**src/rtl/wb_cmd_master.sv**
```systemverilog
// Single-outstanding Wishbone B4 pipelined initiator: one bus cycle per command, bus timeout.
// Build option: define WB_CMD_MASTER_RETRY_EN to re-issue rty terminations up to MAX_RETRY times.
module wb_cmd_master #(
    parameter int unsigned ADDR_WIDTH = 32,
    parameter int unsigned TIMEOUT    = 255,
    parameter int unsigned MAX_RETRY  = 3
) (
    input  logic                  clk_i,
    input  logic                  rst_n_i,
    input  logic                  cmd_valid_i,
    output logic                  cmd_ready_o,
    input  logic                  cmd_we_i,
    input  logic [ADDR_WIDTH-1:0] cmd_adr_i,
    input  logic [3:0]            cmd_sel_i,
    input  logic [31:0]           cmd_dat_i,
    output logic                  rsp_valid_o,
    input  logic                  rsp_ready_i,
    output logic [31:0]           rsp_dat_o,
    output logic [1:0]            rsp_status_o,
    output logic                  wb_cyc_o,
    output logic                  wb_stb_o,
    output logic [ADDR_WIDTH-1:0] wb_adr_o,
    output logic [3:0]            wb_sel_o,
    output logic                  wb_we_o,
    output logic [31:0]           wb_dat_o,
    input  logic [31:0]           wb_dat_i,
    input  logic                  wb_ack_i,
    input  logic                  wb_err_i,
    input  logic                  wb_rty_i,
    input  logic                  wb_stall_i
);

    localparam int unsigned CntW = (TIMEOUT > 1) ? $clog2(TIMEOUT + 1) : 1;

    localparam logic [1:0] StatOk  = 2'b00;
    localparam logic [1:0] StatErr = 2'b01;
    localparam logic [1:0] StatTmo = 2'b10;
    localparam logic [1:0] StatRty = 2'b11;

    typedef enum logic [2:0] {StIdle, StReq, StWait, StResp, StRetry} state_e;

    state_e                state_q, state_d;
    logic                  live_q;
    logic                  cyc_q, cyc_d;
    logic                  stb_q, stb_d;
    logic [ADDR_WIDTH-1:0] adr_q, adr_d;
    logic [3:0]            sel_q, sel_d;
    logic                  we_q, we_d;
    logic [31:0]           dat_q, dat_d;
    logic [CntW-1:0]       cnt_q, cnt_d;
    logic                  rsp_valid_q, rsp_valid_d;
    logic [31:0]           rsp_dat_q, rsp_dat_d;
    logic [1:0]            rsp_status_q, rsp_status_d;

    logic                  timed_out;
    logic                  respond;
    logic [1:0]            status;
    logic [31:0]           rdata;

`ifdef WB_CMD_MASTER_RETRY_EN
    localparam int unsigned RtyW = (MAX_RETRY > 0) ? $clog2(MAX_RETRY + 1) : 1;
    logic [RtyW-1:0] retry_q, retry_d;
`else
    logic [31:0] unused_max_retry;
    assign unused_max_retry = MAX_RETRY;
`endif

    // Counter holds cycles already spent; this cycle is the TIMEOUT-th one.
    assign timed_out = (TIMEOUT != 0) && ((32'(cnt_q) + 32'd1) == TIMEOUT);

    assign cmd_ready_o  = live_q && (state_q == StIdle);
    assign rsp_valid_o  = rsp_valid_q;
    assign rsp_dat_o    = rsp_dat_q;
    assign rsp_status_o = rsp_status_q;
    assign wb_cyc_o     = cyc_q;
    assign wb_stb_o     = stb_q;
    assign wb_adr_o     = adr_q;
    assign wb_sel_o     = sel_q;
    assign wb_we_o      = we_q;
    assign wb_dat_o     = dat_q;

    always_comb begin
        state_d      = state_q;
        cyc_d        = cyc_q;
        stb_d        = stb_q;
        adr_d        = adr_q;
        sel_d        = sel_q;
        we_d         = we_q;
        dat_d        = dat_q;
        cnt_d        = cnt_q;
        rsp_valid_d  = rsp_valid_q;
        rsp_dat_d    = rsp_dat_q;
        rsp_status_d = rsp_status_q;
        respond      = 1'b0;
        status       = StatOk;
        rdata        = '0;
`ifdef WB_CMD_MASTER_RETRY_EN
        retry_d      = retry_q;
`endif
        unique case (state_q)
            StIdle: begin
                if (cmd_valid_i && live_q) begin
                    adr_d   = cmd_adr_i;
                    sel_d   = cmd_sel_i;
                    we_d    = cmd_we_i;
                    dat_d   = cmd_dat_i;
                    cyc_d   = 1'b1;
                    stb_d   = 1'b1;
                    cnt_d   = '0;
`ifdef WB_CMD_MASTER_RETRY_EN
                    retry_d = '0;
`endif
                    state_d = StReq;
                end
            end
            StReq, StWait: begin
                cnt_d = cnt_q + CntW'(1);
                if (state_q == StReq && !wb_stall_i) begin
                    stb_d   = 1'b0;
                    state_d = StWait;
                end
                if (wb_err_i) begin
                    respond = 1'b1;
                    status  = StatErr;
                end else if (wb_rty_i) begin
`ifdef WB_CMD_MASTER_RETRY_EN
                    if (retry_q < RtyW'(MAX_RETRY)) begin
                        retry_d = retry_q + RtyW'(1);
                        cyc_d   = 1'b0;
                        stb_d   = 1'b0;
                        state_d = StRetry;
                    end else begin
                        respond = 1'b1;
                        status  = StatRty;
                    end
`else
                    respond = 1'b1;
                    status  = StatRty;
`endif
                end else if (wb_ack_i) begin
                    respond = 1'b1;
                    status  = StatOk;
                    if (!we_q) begin
                        rdata = wb_dat_i;
                    end
                end else if (timed_out) begin
                    respond = 1'b1;
                    status  = StatTmo;
                end
            end
            StResp: begin
                if (rsp_ready_i) begin
                    rsp_valid_d = 1'b0;
                    state_d     = StIdle;
                end
            end
            StRetry: begin
`ifdef WB_CMD_MASTER_RETRY_EN
                // One idle cycle with cyc low, then re-issue the same request.
                cyc_d   = 1'b1;
                stb_d   = 1'b1;
                cnt_d   = '0;
                state_d = StReq;
`else
                state_d = StIdle;
`endif
            end
            default: state_d = StIdle;
        endcase

        if (respond) begin
            cyc_d        = 1'b0;
            stb_d        = 1'b0;
            rsp_valid_d  = 1'b1;
            rsp_dat_d    = rdata;
            rsp_status_d = status;
            state_d      = StResp;
        end
    end

    always_ff @(posedge clk_i or negedge rst_n_i) begin
        if (!rst_n_i) begin
            state_q      <= StIdle;
            live_q       <= 1'b0;
            cyc_q        <= 1'b0;
            stb_q        <= 1'b0;
            adr_q        <= '0;
            sel_q        <= '0;
            we_q         <= 1'b0;
            dat_q        <= '0;
            cnt_q        <= '0;
            rsp_valid_q  <= 1'b0;
            rsp_dat_q    <= '0;
            rsp_status_q <= StatOk;
`ifdef WB_CMD_MASTER_RETRY_EN
            retry_q      <= '0;
`endif
        end else begin
            state_q      <= state_d;
            live_q       <= 1'b1;
            cyc_q        <= cyc_d;
            stb_q        <= stb_d;
            adr_q        <= adr_d;
            sel_q        <= sel_d;
            we_q         <= we_d;
            dat_q        <= dat_d;
            cnt_q        <= cnt_d;
            rsp_valid_q  <= rsp_valid_d;
            rsp_dat_q    <= rsp_dat_d;
            rsp_status_q <= rsp_status_d;
`ifdef WB_CMD_MASTER_RETRY_EN
            retry_q      <= retry_d;
`endif
        end
    end

endmodule
```
**config.mk**
```make
export PLATFORM = asap7
export DESIGN_NAME = wb_cmd_master
export DESIGN_NICKNAME = d
export VERILOG_FILES = /design/src/rtl/wb_cmd_master.sv
export SDC_FILE = /design/constraint.sdc
export NUM_CORES = 1
export LEC_CHECK = 0
export BUFFER_PORTS_ARGS = -buffer_cell BUFx2_ASAP7_75t_R
export CORE_MARGIN = 1
export CORE_UTILIZATION = 46
export CORNER = TC
export DETAILED_ROUTE_END_ITERATION = 10
export PLACE_DENSITY_LB_ADDON = 0.15
export SETUP_SLACK_MARGIN = 20.0
export SYNTH_ARGS = -nofsm -noshare
export SYNTH_HDL_FRONTEND = slang
export SYNTH_SLANG_ARGS = --single-unit
```
**constraint.sdc**
```tcl
# times in ps, capacitances in fF
create_clock -name clk_i -period 280 [get_ports clk_i]
set_input_delay 84 -clock clk_i [delete_from_list [all_inputs] [get_ports clk_i]]
set_output_delay 84 -clock clk_i [all_outputs]
set_load 0.5 [all_outputs]
```
==> impl_metrics.py, run 1 <==
metrics = {
    "floorplan": {
        "row_count": 46,
        "die_y_um": 14.71,
        "core-area_sq_um": 156.9,
        "dieArea_sq_um": 216.4,
        "die_w_um": 14.71,
        "io_pins": 216,
        "initial_utilization_pct": 47.37,
    },
    "finish": {
        "final_cells": 971,
        "fillers": 820,
        "layout-drive-gt1-share_pct": 43.34,
        "syn_to_final_growth_pct": 44.13,
        "final_area_sq_um": 107.1,
        "antenna_cells": 0,
        "multi_input_area_sq_um": 22.76,
        "seq_area_sq_um": 44.35,
        "final_nets": 976,
    },
    "worst_setup_path": {
        "critPathMaxFanout": 2,
        "r2r_cells": 5,
        "worstReg2RegStart": "state_q[1]",
        "start_kind": "register",
        "reg2reg_to": "wb_dat_o[4]",
        "arrival_ps": 205,
        "worstSetupPathType": "register to primary output",
        "cp.required_ps": 196,
        "critical_path.endpoint_type": "primary output",
        "reg2reg_slack_ps": 10,
    },
    "route": {
        "vias": 5887,
        "detailedRoute.firstPassIterationCount": 4,
        "drt-total-wl_um": 1702,
        "drc_errors": 0,
        "detail_route.wl_per_cell_um": 1.753,
        "drtIter0Drc": 139,
        "ant_nets": 0,
        "avgViaCountPerCell": 6.063,
    },
    "placement": {
        "dp.cells": 909,
        "portBuffers": 215,
        "place_area_sq_um": 97.23,
        "dp_hpwl_um": 1227,
        "gp_congestion": 0.5701,
    },
    "global_routing": {
        "grt_max_degree": 83,
        "grt_pass1_wl_um": 2648,
        "grt_pass1_vias": 5613,
        "track_usage_pct": 9.600,
        "grt.overflow.total": 0,
    },
    "synthesis": {
        "synthDistinctLibCells": 28,
        "ys_seq_area_share_pct": 59.66,
        "synth.cell_area_sq_um": 74.34,
        "synth_comb_area_leader": "compound AO/OA/AOI/OAI gates",
        "synth_area_leaders": "DFFASRHQNx1 60%, AO21x1 8.7%, AND2x2 8.4%",
        "postSynthCellCount": 496,
        "synth-async-reset-ratio_pct": 100.0,
        "synth-xor-area-share_pct": 0.6472,
        "yosys.area_share.adder_pct": 0,
        "yosys_warnings": 1,
        "synth-seq-cells": 117,
        "synthTopCellsByCount": "117 x DFFASRHQNx1, 117 x INVx1, 74 x AO21x1",
        "synth_ff_type": "DFFASRHQNx1",
        "synth-compound-area-share_pct": 17.45,
        "syn_avg_cell_area_sq_um": 0.1499,
        "synth_top_area_share_pct": 59.66,
        "synthSimpleGateAreaFrac_pct": 11.94,
        "synth_top_area_cell": "DFFASRHQNx1",
    },
    "power": {
        "max-vdd-ir-drop_mv": 6.653,
        "powerDensity_nw_per_um2": 22470,
        "p_leak_uw": 0.08352,
    },
    "sta": {
        "setup_ws_ps": -8.514,
        "fin_crit_ps": 288.5,
        "worst_pin_slew_ps": 167.8,
        "finalSetupViolations": 1,
        "finalHoldViolCount": 0,
        "skew_ps": 4.209,
        "post-route-period-util_pct": 103.0,
        "slew_headroom_pct": 47.57,
        "rsz0062_at_grt": "true",
        "max_clock_freq_mhz": 3466,
        "maxSlewViolCount": 0,
    },
    "cts": {
        "clkTransAtPathRegs_ps": 14,
        "max-clock-path-buffers": 2,
        "clock-sinks": 117,
        "clkLatencyLatePin_ps": 81,
        "cts-root-buf": "BUFx4",
        "cts_tree": "done",
        "h-tree-depth": 4,
        "numCtsBuffers": 17,
    },
    "run_status": {
        "violations": "negative setup slack",
        "status": "finished, violations left",
    },
    "run": {
        "drv_cap": 0,
    },
    "hold_path": {
        "min_path_type": "input pin to async pin",
    },
}
[metrics by stage]
step	hold WS (ps)	utilization, %	TNS [ps]	power, uW	setup WS, ps
after floorplan	54.76	-	-4.327	1395	-4.327
after detailed placement	58.34	61.96	0	1688	8.169
after global placement	57.41	61.96	0	1676	9.071
after global routing	15.35	68.27	-18.32	2497	-18.32
final	21.25	68.27	-8.514	2408	-8.514
after CTS	2.945	66.01	-11.87	2295	-11.87
[worst max-delay path, stage by stage, from the launching register on]
cell	delay (ps)
DFFASRHQNx1	62
NAND2x1	24
NOR2x1	15
BUFx3	21
[power by group]
| group | leakage [uW] | switching, uW | internal [uW] |
|---|---|---|---|
| registers | 0.0189 | 65.9 | 728 |
| clock network | 0.00766 | 200 | 363 |
| logic | 0.0569 | 472 | 578 |
[worst max-delay path by stage]
stage	from	end	slack (ps)	depth (start not counted)
after floorplan	cnt_q[3]	wb_stb_o	-4	6
after global placement	cnt_q[3]	wb_stb_o	9	4
after detailed placement	cnt_q[3]	wb_stb_o	8	4
after CTS	state_q[0]	cmd_ready_o	-12	3
after global routing	state_q[1]	cmd_ready_o	-18	3
final	state_q[1]	cmd_ready_o	-9	3
[timing repair]
| action | in CTS | in global routing |
|---|---|---|
| setup buffers | 7 | 20 |
| endpoints found under the setup margin | 53 | 143 |
| hold buffers | 1 | 1 |
| pin swaps | 1 | 29 |
| cloned | 1 | 1 |
| resized for setup | 20 | 94 |
| endpoints found under the hold margin | 1 | 1 |
[layout make-up]
cell class,count,share of cell area (%)
flip-flops and latches,117,41.39
clock buffers,26,4.586
multi-input cells,233,21.24
inverters,117,4.776
clock inverters,5,0.3538
repair buffers,263,20.33
tie cells,118,4.817
well taps,92,2.504
[cells by family after synthesis]
logic type | count (synthesis)
other | 1
AOI/OAI and AO/OA | 130
buffers and inverters | 147
and+or+nand+nor | 98
DFF | 117
xor gates and xnor gates | 3
[flip-flops by register name, summed over array words and instances (netlist names), 2 cells and up]
name,flops
cnt_q,8
rsp_dat_o,32
rsp_status_o,2
state_q,2
wb_adr_o,32
wb_dat_o,32
wb_sel_o,4
[per-layer routing]
metal  vias up  GRT usage (%)  wire [um]
M1        2209              -          -
M2        3090          20.29        563
M3         451          17.64        783
M4         137          4.947        229
M5           0          4.981        126
M6           0              0          0
M7           -              0          0
[cells in the final DEF (no fill, tap or decap), drive strengths merged]
cell type    n
DFFASRHQN  117
AOI21        3
OA21         6
AOI22        2
OAI21        8
OR3          6
AO21        77
NOR3         1
XNOR2        2
NOR2         3
XOR2         1
INV        122
AND2        71
BUF        289
AND3         4
NAND3        1
NAND2        2
OR5          4
OR2          3
AO32        33
OA211        2
OR4          2
AO22         1
TIEHI      118
AND4         1
Power figures use the tool's default switching activity.
==> run 2: changes to the inputs <==
--- a/config.mk
+++ b/config.mk
@@ -6,6 +6,7 @@
 export NUM_CORES = 1
 export LEC_CHECK = 0
 export BUFFER_PORTS_ARGS = -buffer_cell BUFx2_ASAP7_75t_R
+export CORE_ASPECT_RATIO = 1.2
 export CORE_MARGIN = 1
 export CORE_UTILIZATION = 46
 export CORNER = TC
==> impl_metrics.py, run 2 (same netlist as run 1, synthesis figures left out) <==
metrics = {
    "hold_path": {
        "min_path_type": "input pin to async pin",
    },
    "finish": {
        "layout-drive-gt1-share_pct": 44.02,
        "final_cells": 988,
        "syn_to_final_growth_pct": 45.19,
        "seq_area_sq_um": 44.35,
        "final_cell_mix": "152 x BUFx3, 118 x TIEHIx1, 117 x DFFASRHQNx1, 115 x INVx1, 108 x BUFx2",
        "final_common_cell": "BUFx3",
        "final_nets": 982,
        "fillers": 868,
        "multi_input_area_sq_um": 22.63,
        "antenna_cells": 0,
    },
    "cts": {
        "numCtsBuffers": 17,
        "clkTransAtPathRegs_ps": 14,
        "h-tree-depth": 4,
        "clkLatencyLatePin_ps": 81,
        "clock-sinks": 117,
        "max-clock-path-buffers": 2,
        "hold_buffers": 0,
        "cts-root-buf": "BUFx4",
        "cts_tree": "done",
    },
    "power": {
        "swShare_pct": 31.38,
        "p_leak_uw": 0.08429,
        "powerDensity_nw_per_um2": 22400,
        "clkPwrFrac_pct": 22.8,
        "combinationalPowerShare_pct": 44.3,
        "seq_power_share_pct": 32.9,
        "max-vdd-ir-drop_mv": 6.678,
        "intPower_uw": 1659,
        "switchingPower_uw": 758.6,
    },
    "worst_setup_path": {
        "critPathMaxFanout": 2,
        "arrival_ps": 205,
        "start_kind": "register",
        "critical_path.endpoint_type": "primary output",
        "cp.required_ps": 196,
        "worstSetupPathType": "register to primary output",
    },
    "sta": {
        "final.setup.tns_ps": -8.989,
        "rsz0062_at_grt": "true",
        "skew_ps": 4.368,
        "max_clock_freq_mhz": 3460,
        "maxSlewViolCount": 0,
        "setup_ws_ps": -8.989,
        "finalSetupViolations": 1,
        "fin_crit_ps": 289.0,
        "slew_headroom_pct": 65.92,
        "worst_pin_slew_ps": 109.1,
        "post-route-period-util_pct": 103.2,
        "finalHoldViolCount": 0,
    },
    "global_routing": {
        "grt_max_degree": 40,
        "grt_pass1_vias": 5726,
        "grt_pass1_wl_um": 2608,
        "grt.overflow.total": 0,
        "track_usage_pct": 9.524,
    },
    "route": {
        "ant_nets": 0,
        "detail_route.wl_per_cell_um": 1.733,
        "avgViaCountPerCell": 6.033,
        "drt-total-wl_um": 1712,
        "drc_errors": 0,
        "detailedRoute.firstPassIterationCount": 4,
        "vias": 5961,
        "drtIter0Drc": 132,
    },
    "placement": {
        "dp_hpwl_um": 1263,
        "portBuffers": 215,
        "gp_congestion": 0.5686,
        "post-place-ws_ps": 5.357,
        "dp.cells": 922,
    },
    "floorplan": {
        "io_pins": 216,
        "die_w_um": 13.61,
        "row_count": 51,
        "core-area_sq_um": 159.1,
        "initial_utilization_pct": 46.72,
        "die_y_um": 15.93,
        "dieArea_sq_um": 216.7,
    },
    "run": {
        "drv_cap": 0,
    },
    "run_status": {
        "violations": "negative setup slack",
        "status": "finished, violations left",
    },
}
-- run 2: worst max-delay path, stage by stage, from the launching register on --
cell         delay [ps]
DFFASRHQNx1          63
NAND2x1              25
NOR2x1               15
BUFx3                21
-- run 2: area by class of cell --
type                            count  share of cell area [%]
Inverter                          117                   4.768
Tap cell                          102                   2.756
Clock buffer                       23                   4.106
Tie cell                          118                   4.782
Timing Repair Buffer              268                   20.82
Clock inverter                      9                  0.7159
Sequential cell                   117                   41.09
Multi-Input combinational cell    234                   20.96
-- run 2: power groups by stage --
stage | sequential (uW) | clock (uW) | combinational, uW
final | 796 | 550 | 1070
after floorplan | 807 | 0 | 589
after CTS | 796 | 556 | 946
after global placement | 811 | 0 | 870
after global routing | 806 | 573 | 1120
after detailed placement | 814 | 0 | 878
-- run 2: worst paths after layout --
path | from | to | slack, ps | cells after the start
min in group clk_i | wb_dat_i[30] | rsp_dat_o[30] | 25 | 2
worst min-delay path | rst_n_i | rsp_dat_o[12] | 16 | 1
worst max register to register | state_q[0] | wb_adr_o[9] | 22 | 6
worst min register to register | rsp_dat_o[30] | rsp_dat_o[30] | 68 | 2
max in group asynchronous | rst_n_i | rsp_dat_o[18] | 180 | 2
worst max-delay path | state_q[0] | cmd_ready_o | -9 | 3
-- run 2: per-layer routing --
metal / global-route usage (%) / part of all wire [%] / vias up / wire length [um]
M7: 0 / 0 / - / 0
M6: 0 / 0 / 0 / 0
M5: 4.531 / 7.2 / 0 / 123
M4: 4.863 / 13 / 139 / 218
M3: 18.89 / 49 / 466 / 834
M2: 18.87 / 31 / 3132 / 535
M1: - / - / 2224 / -
-- run 2: metrics by stage --
stage / power, uW / area, sq um / util [%] / hold slack [ps]
global placement: 1680 / 97.96 / 61.56 / 57.94
detailed placement: 1692 / 97.96 / 61.56 / 56.87
finish: 2417 / 107.9 / 67.83 / 15.58
CTS: 2299 / 104.4 / 65.63 / 14.25
global route: 2501 / 107.9 / 67.83 / 11.98
floorplan: 1395 / 79.46 / - / 54.76
-- run 2: what timing repair did --
item	4_1_cts	5_1_grt
pin swaps	1	3
setup buffers	8	23
setup endpoints to repair	93	127
resized for setup	33	84
cloned	1	2
==> run 3: changes to the inputs <==
--- a/config.mk
+++ b/config.mk
@@ -8,8 +8,9 @@
 export BUFFER_PORTS_ARGS = -buffer_cell BUFx2_ASAP7_75t_R
 export CORE_ASPECT_RATIO = 1.2
 export CORE_MARGIN = 1
-export CORE_UTILIZATION = 46
+export CORE_UTILIZATION = 47
 export CORNER = TC
+export CTS_BUF_LIST = BUFx8_ASAP7_75t_R
 export DETAILED_ROUTE_END_ITERATION = 10
 export PLACE_DENSITY_LB_ADDON = 0.15
 export SETUP_SLACK_MARGIN = 20.0
==> impl_metrics.py, run 3 (same netlist as run 1, synthesis figures left out) <==
metrics = {
    "sta": {
        "fin_crit_ps": 281.3,
        "finalHoldViolCount": 0,
        "rsz0062_at_grt": "true",
        "maxSlewViolCount": 0,
        "max_clock_freq_mhz": 3555,
        "slew_headroom_pct": 63.69,
        "setup_ws_ps": -1.282,
        "worst_pin_slew_ps": 116.2,
        "final.setup.tns_ps": -1.748,
        "skew_ps": 5.477,
        "post-route-period-util_pct": 100.5,
        "hold-worst-slack_ps": 28.46,
        "finalSetupViolations": 2,
    },
    "cts": {
        "cts-root-buf": "BUFx8",
        "clock-sinks": 117,
        "h-tree-depth": 4,
        "numCtsBuffers": 17,
        "clkLatencyLatePin_ps": 63,
        "clkTransAtPathRegs_ps": 15,
        "cts_tree": "done",
        "max-clock-path-buffers": 2,
    },
    "route": {
        "avgViaCountPerCell": 6.056,
        "ant_nets": 0,
        "drtIter0Drc": 94,
        "vias": 5917,
        "detailedRoute.firstPassIterationCount": 3,
        "drc_errors": 0,
        "detail_route.wl_per_cell_um": 1.860,
        "drt-total-wl_um": 1817,
    },
    "finish": {
        "antenna_cells": 0,
        "final_area_sq_um": 111.5,
        "syn_to_final_growth_pct": 49.91,
        "final_cells": 977,
        "fillers": 775,
        "seq_area_sq_um": 44.35,
        "layout-drive-gt1-share_pct": 43.10,
        "final_nets": 974,
        "multi_input_area_sq_um": 26.86,
        "final_common_cell": "BUFx2",
        "final_cell_mix": "213 x BUFx2, 119 x INVx1, 118 x TIEHIx1, 117 x DFFASRHQNx1, 74 x AO21x1",
    },
    "global_routing": {
        "grt_pass1_wl_um": 2637,
        "grt_max_degree": 44,
        "grt_pass1_vias": 5574,
        "grt.overflow.total": 0,
        "track_usage_pct": 9.655,
    },
    "power": {
        "combinationalPowerShare_pct": 46.1,
        "p_total_uw": 2301,
        "clkPwrFrac_pct": 19.2,
        "powerDensity_nw_per_um2": 20640,
        "p_leak_uw": 0.09406,
        "max-vdd-ir-drop_mv": 5.358,
        "swShare_pct": 32.80,
        "intPower_uw": 1546,
        "switchingPower_uw": 754.6,
        "seq_power_share_pct": 34.7,
    },
    "run_status": {
        "violations": "negative setup slack",
        "status": "finished, violations left",
    },
    "worst_setup_path": {
        "r2r_cells": 9,
        "cp.required_ps": 321,
        "start_kind": "register",
        "critPathMaxFanout": 5,
        "arrival_ps": 323,
        "worstSetupPathType": "register to register",
        "critical_path.endpoint_type": "register",
    },
    "placement": {
        "portBuffers": 215,
        "gp_congestion": 0.5520,
        "dp_hpwl_um": 1237,
        "dp.cells": 915,
        "place_area_sq_um": 97.47,
    },
    "run": {
        "drv_cap": 0,
    },
    "floorplan": {
        "die_w_um": 13.48,
        "initial_utilization_pct": 48.10,
        "io_pins": 216,
        "row_count": 50,
        "dieArea_sq_um": 212.7,
        "die_y_um": 15.78,
        "core-area_sq_um": 154.5,
    },
    "hold_path": {
        "min_path_type": "input pin to async pin",
    },
}
## run 3: repair_timing
| item | CTS | global route |
|---|---|---|
| cloned | 1 | 16 |
| hold buffers | 0 | 0 |
| resized for setup | 1 | 131 |
| pin swaps | 0 | 48 |
| setup buffers | 2 | 12 |
| setup endpoints to repair | 34 | 91 |
## run 3: final timing paths
path	startpoint	to	slack (ps)
worst max register to register	state_q[1]	wb_adr_o[31]	-1
worst min register to register	rsp_valid_o	rsp_valid_o	57
max in group asynchronous	rst_n_i	wb_adr_o[15]	151
min in group clk_i	wb_dat_i[19]	rsp_dat_o[19]	43
worst min-delay path	rst_n_i	wb_dat_o[20]	28
worst max-delay path	state_q[1]	wb_adr_o[31]	-1
## run 3: layout make-up
cell class                      count  share of cell area (%)
Clock buffer                       20                   3.140
Tie cell                          118                   4.631
Multi-Input combinational cell    235                   24.10
Clock inverter                     11                  0.6541
Inverter                          117                   4.592
Sequential cell                   117                   39.80
Tap cell                          100                   2.616
Timing Repair Buffer              259                   20.47
## run 3: power by group through the flow
stage | registers (uW) | clock network, uW | logic, uW
floorplan | 807 | 0 | 589
global placement | 810 | 0 | 868
detailed placement | 813 | 0 | 878
CTS | 799 | 447 | 902
global route | 807 | 464 | 1120
finish | 798 | 442 | 1060
## run 3: per-stage QoR
step / utilization [%] / setup slack [ps]
after floorplan: - / -4.327
after global routing: 72.11 / -6.368
after CTS: 65.98 / 2.512
after global placement: 63.07 / 6.170
after detailed placement: 63.07 / 3.470
final: 72.11 / -1.282
## run 3: critical path: stages (launching register included)
cell and delay [ps]:
DFFASRHQNx1 63, BUFx3 23, BUFx6f 16, BUFx6f 16
AND4x2 43, BUFx6f 25, BUFx6f 20, BUFx12f 18
AND2x4 18, AO21x1 14
## run 3: per-layer routing
layer	global-route usage [%]	up-vias	wire (um)
M5	4.867	0	137
M7	0	-	0
M1	-	2207	-
M2	19.96	3134	582
M6	0	0	0
M4	4.731	124	219
M3	18.51	452	877
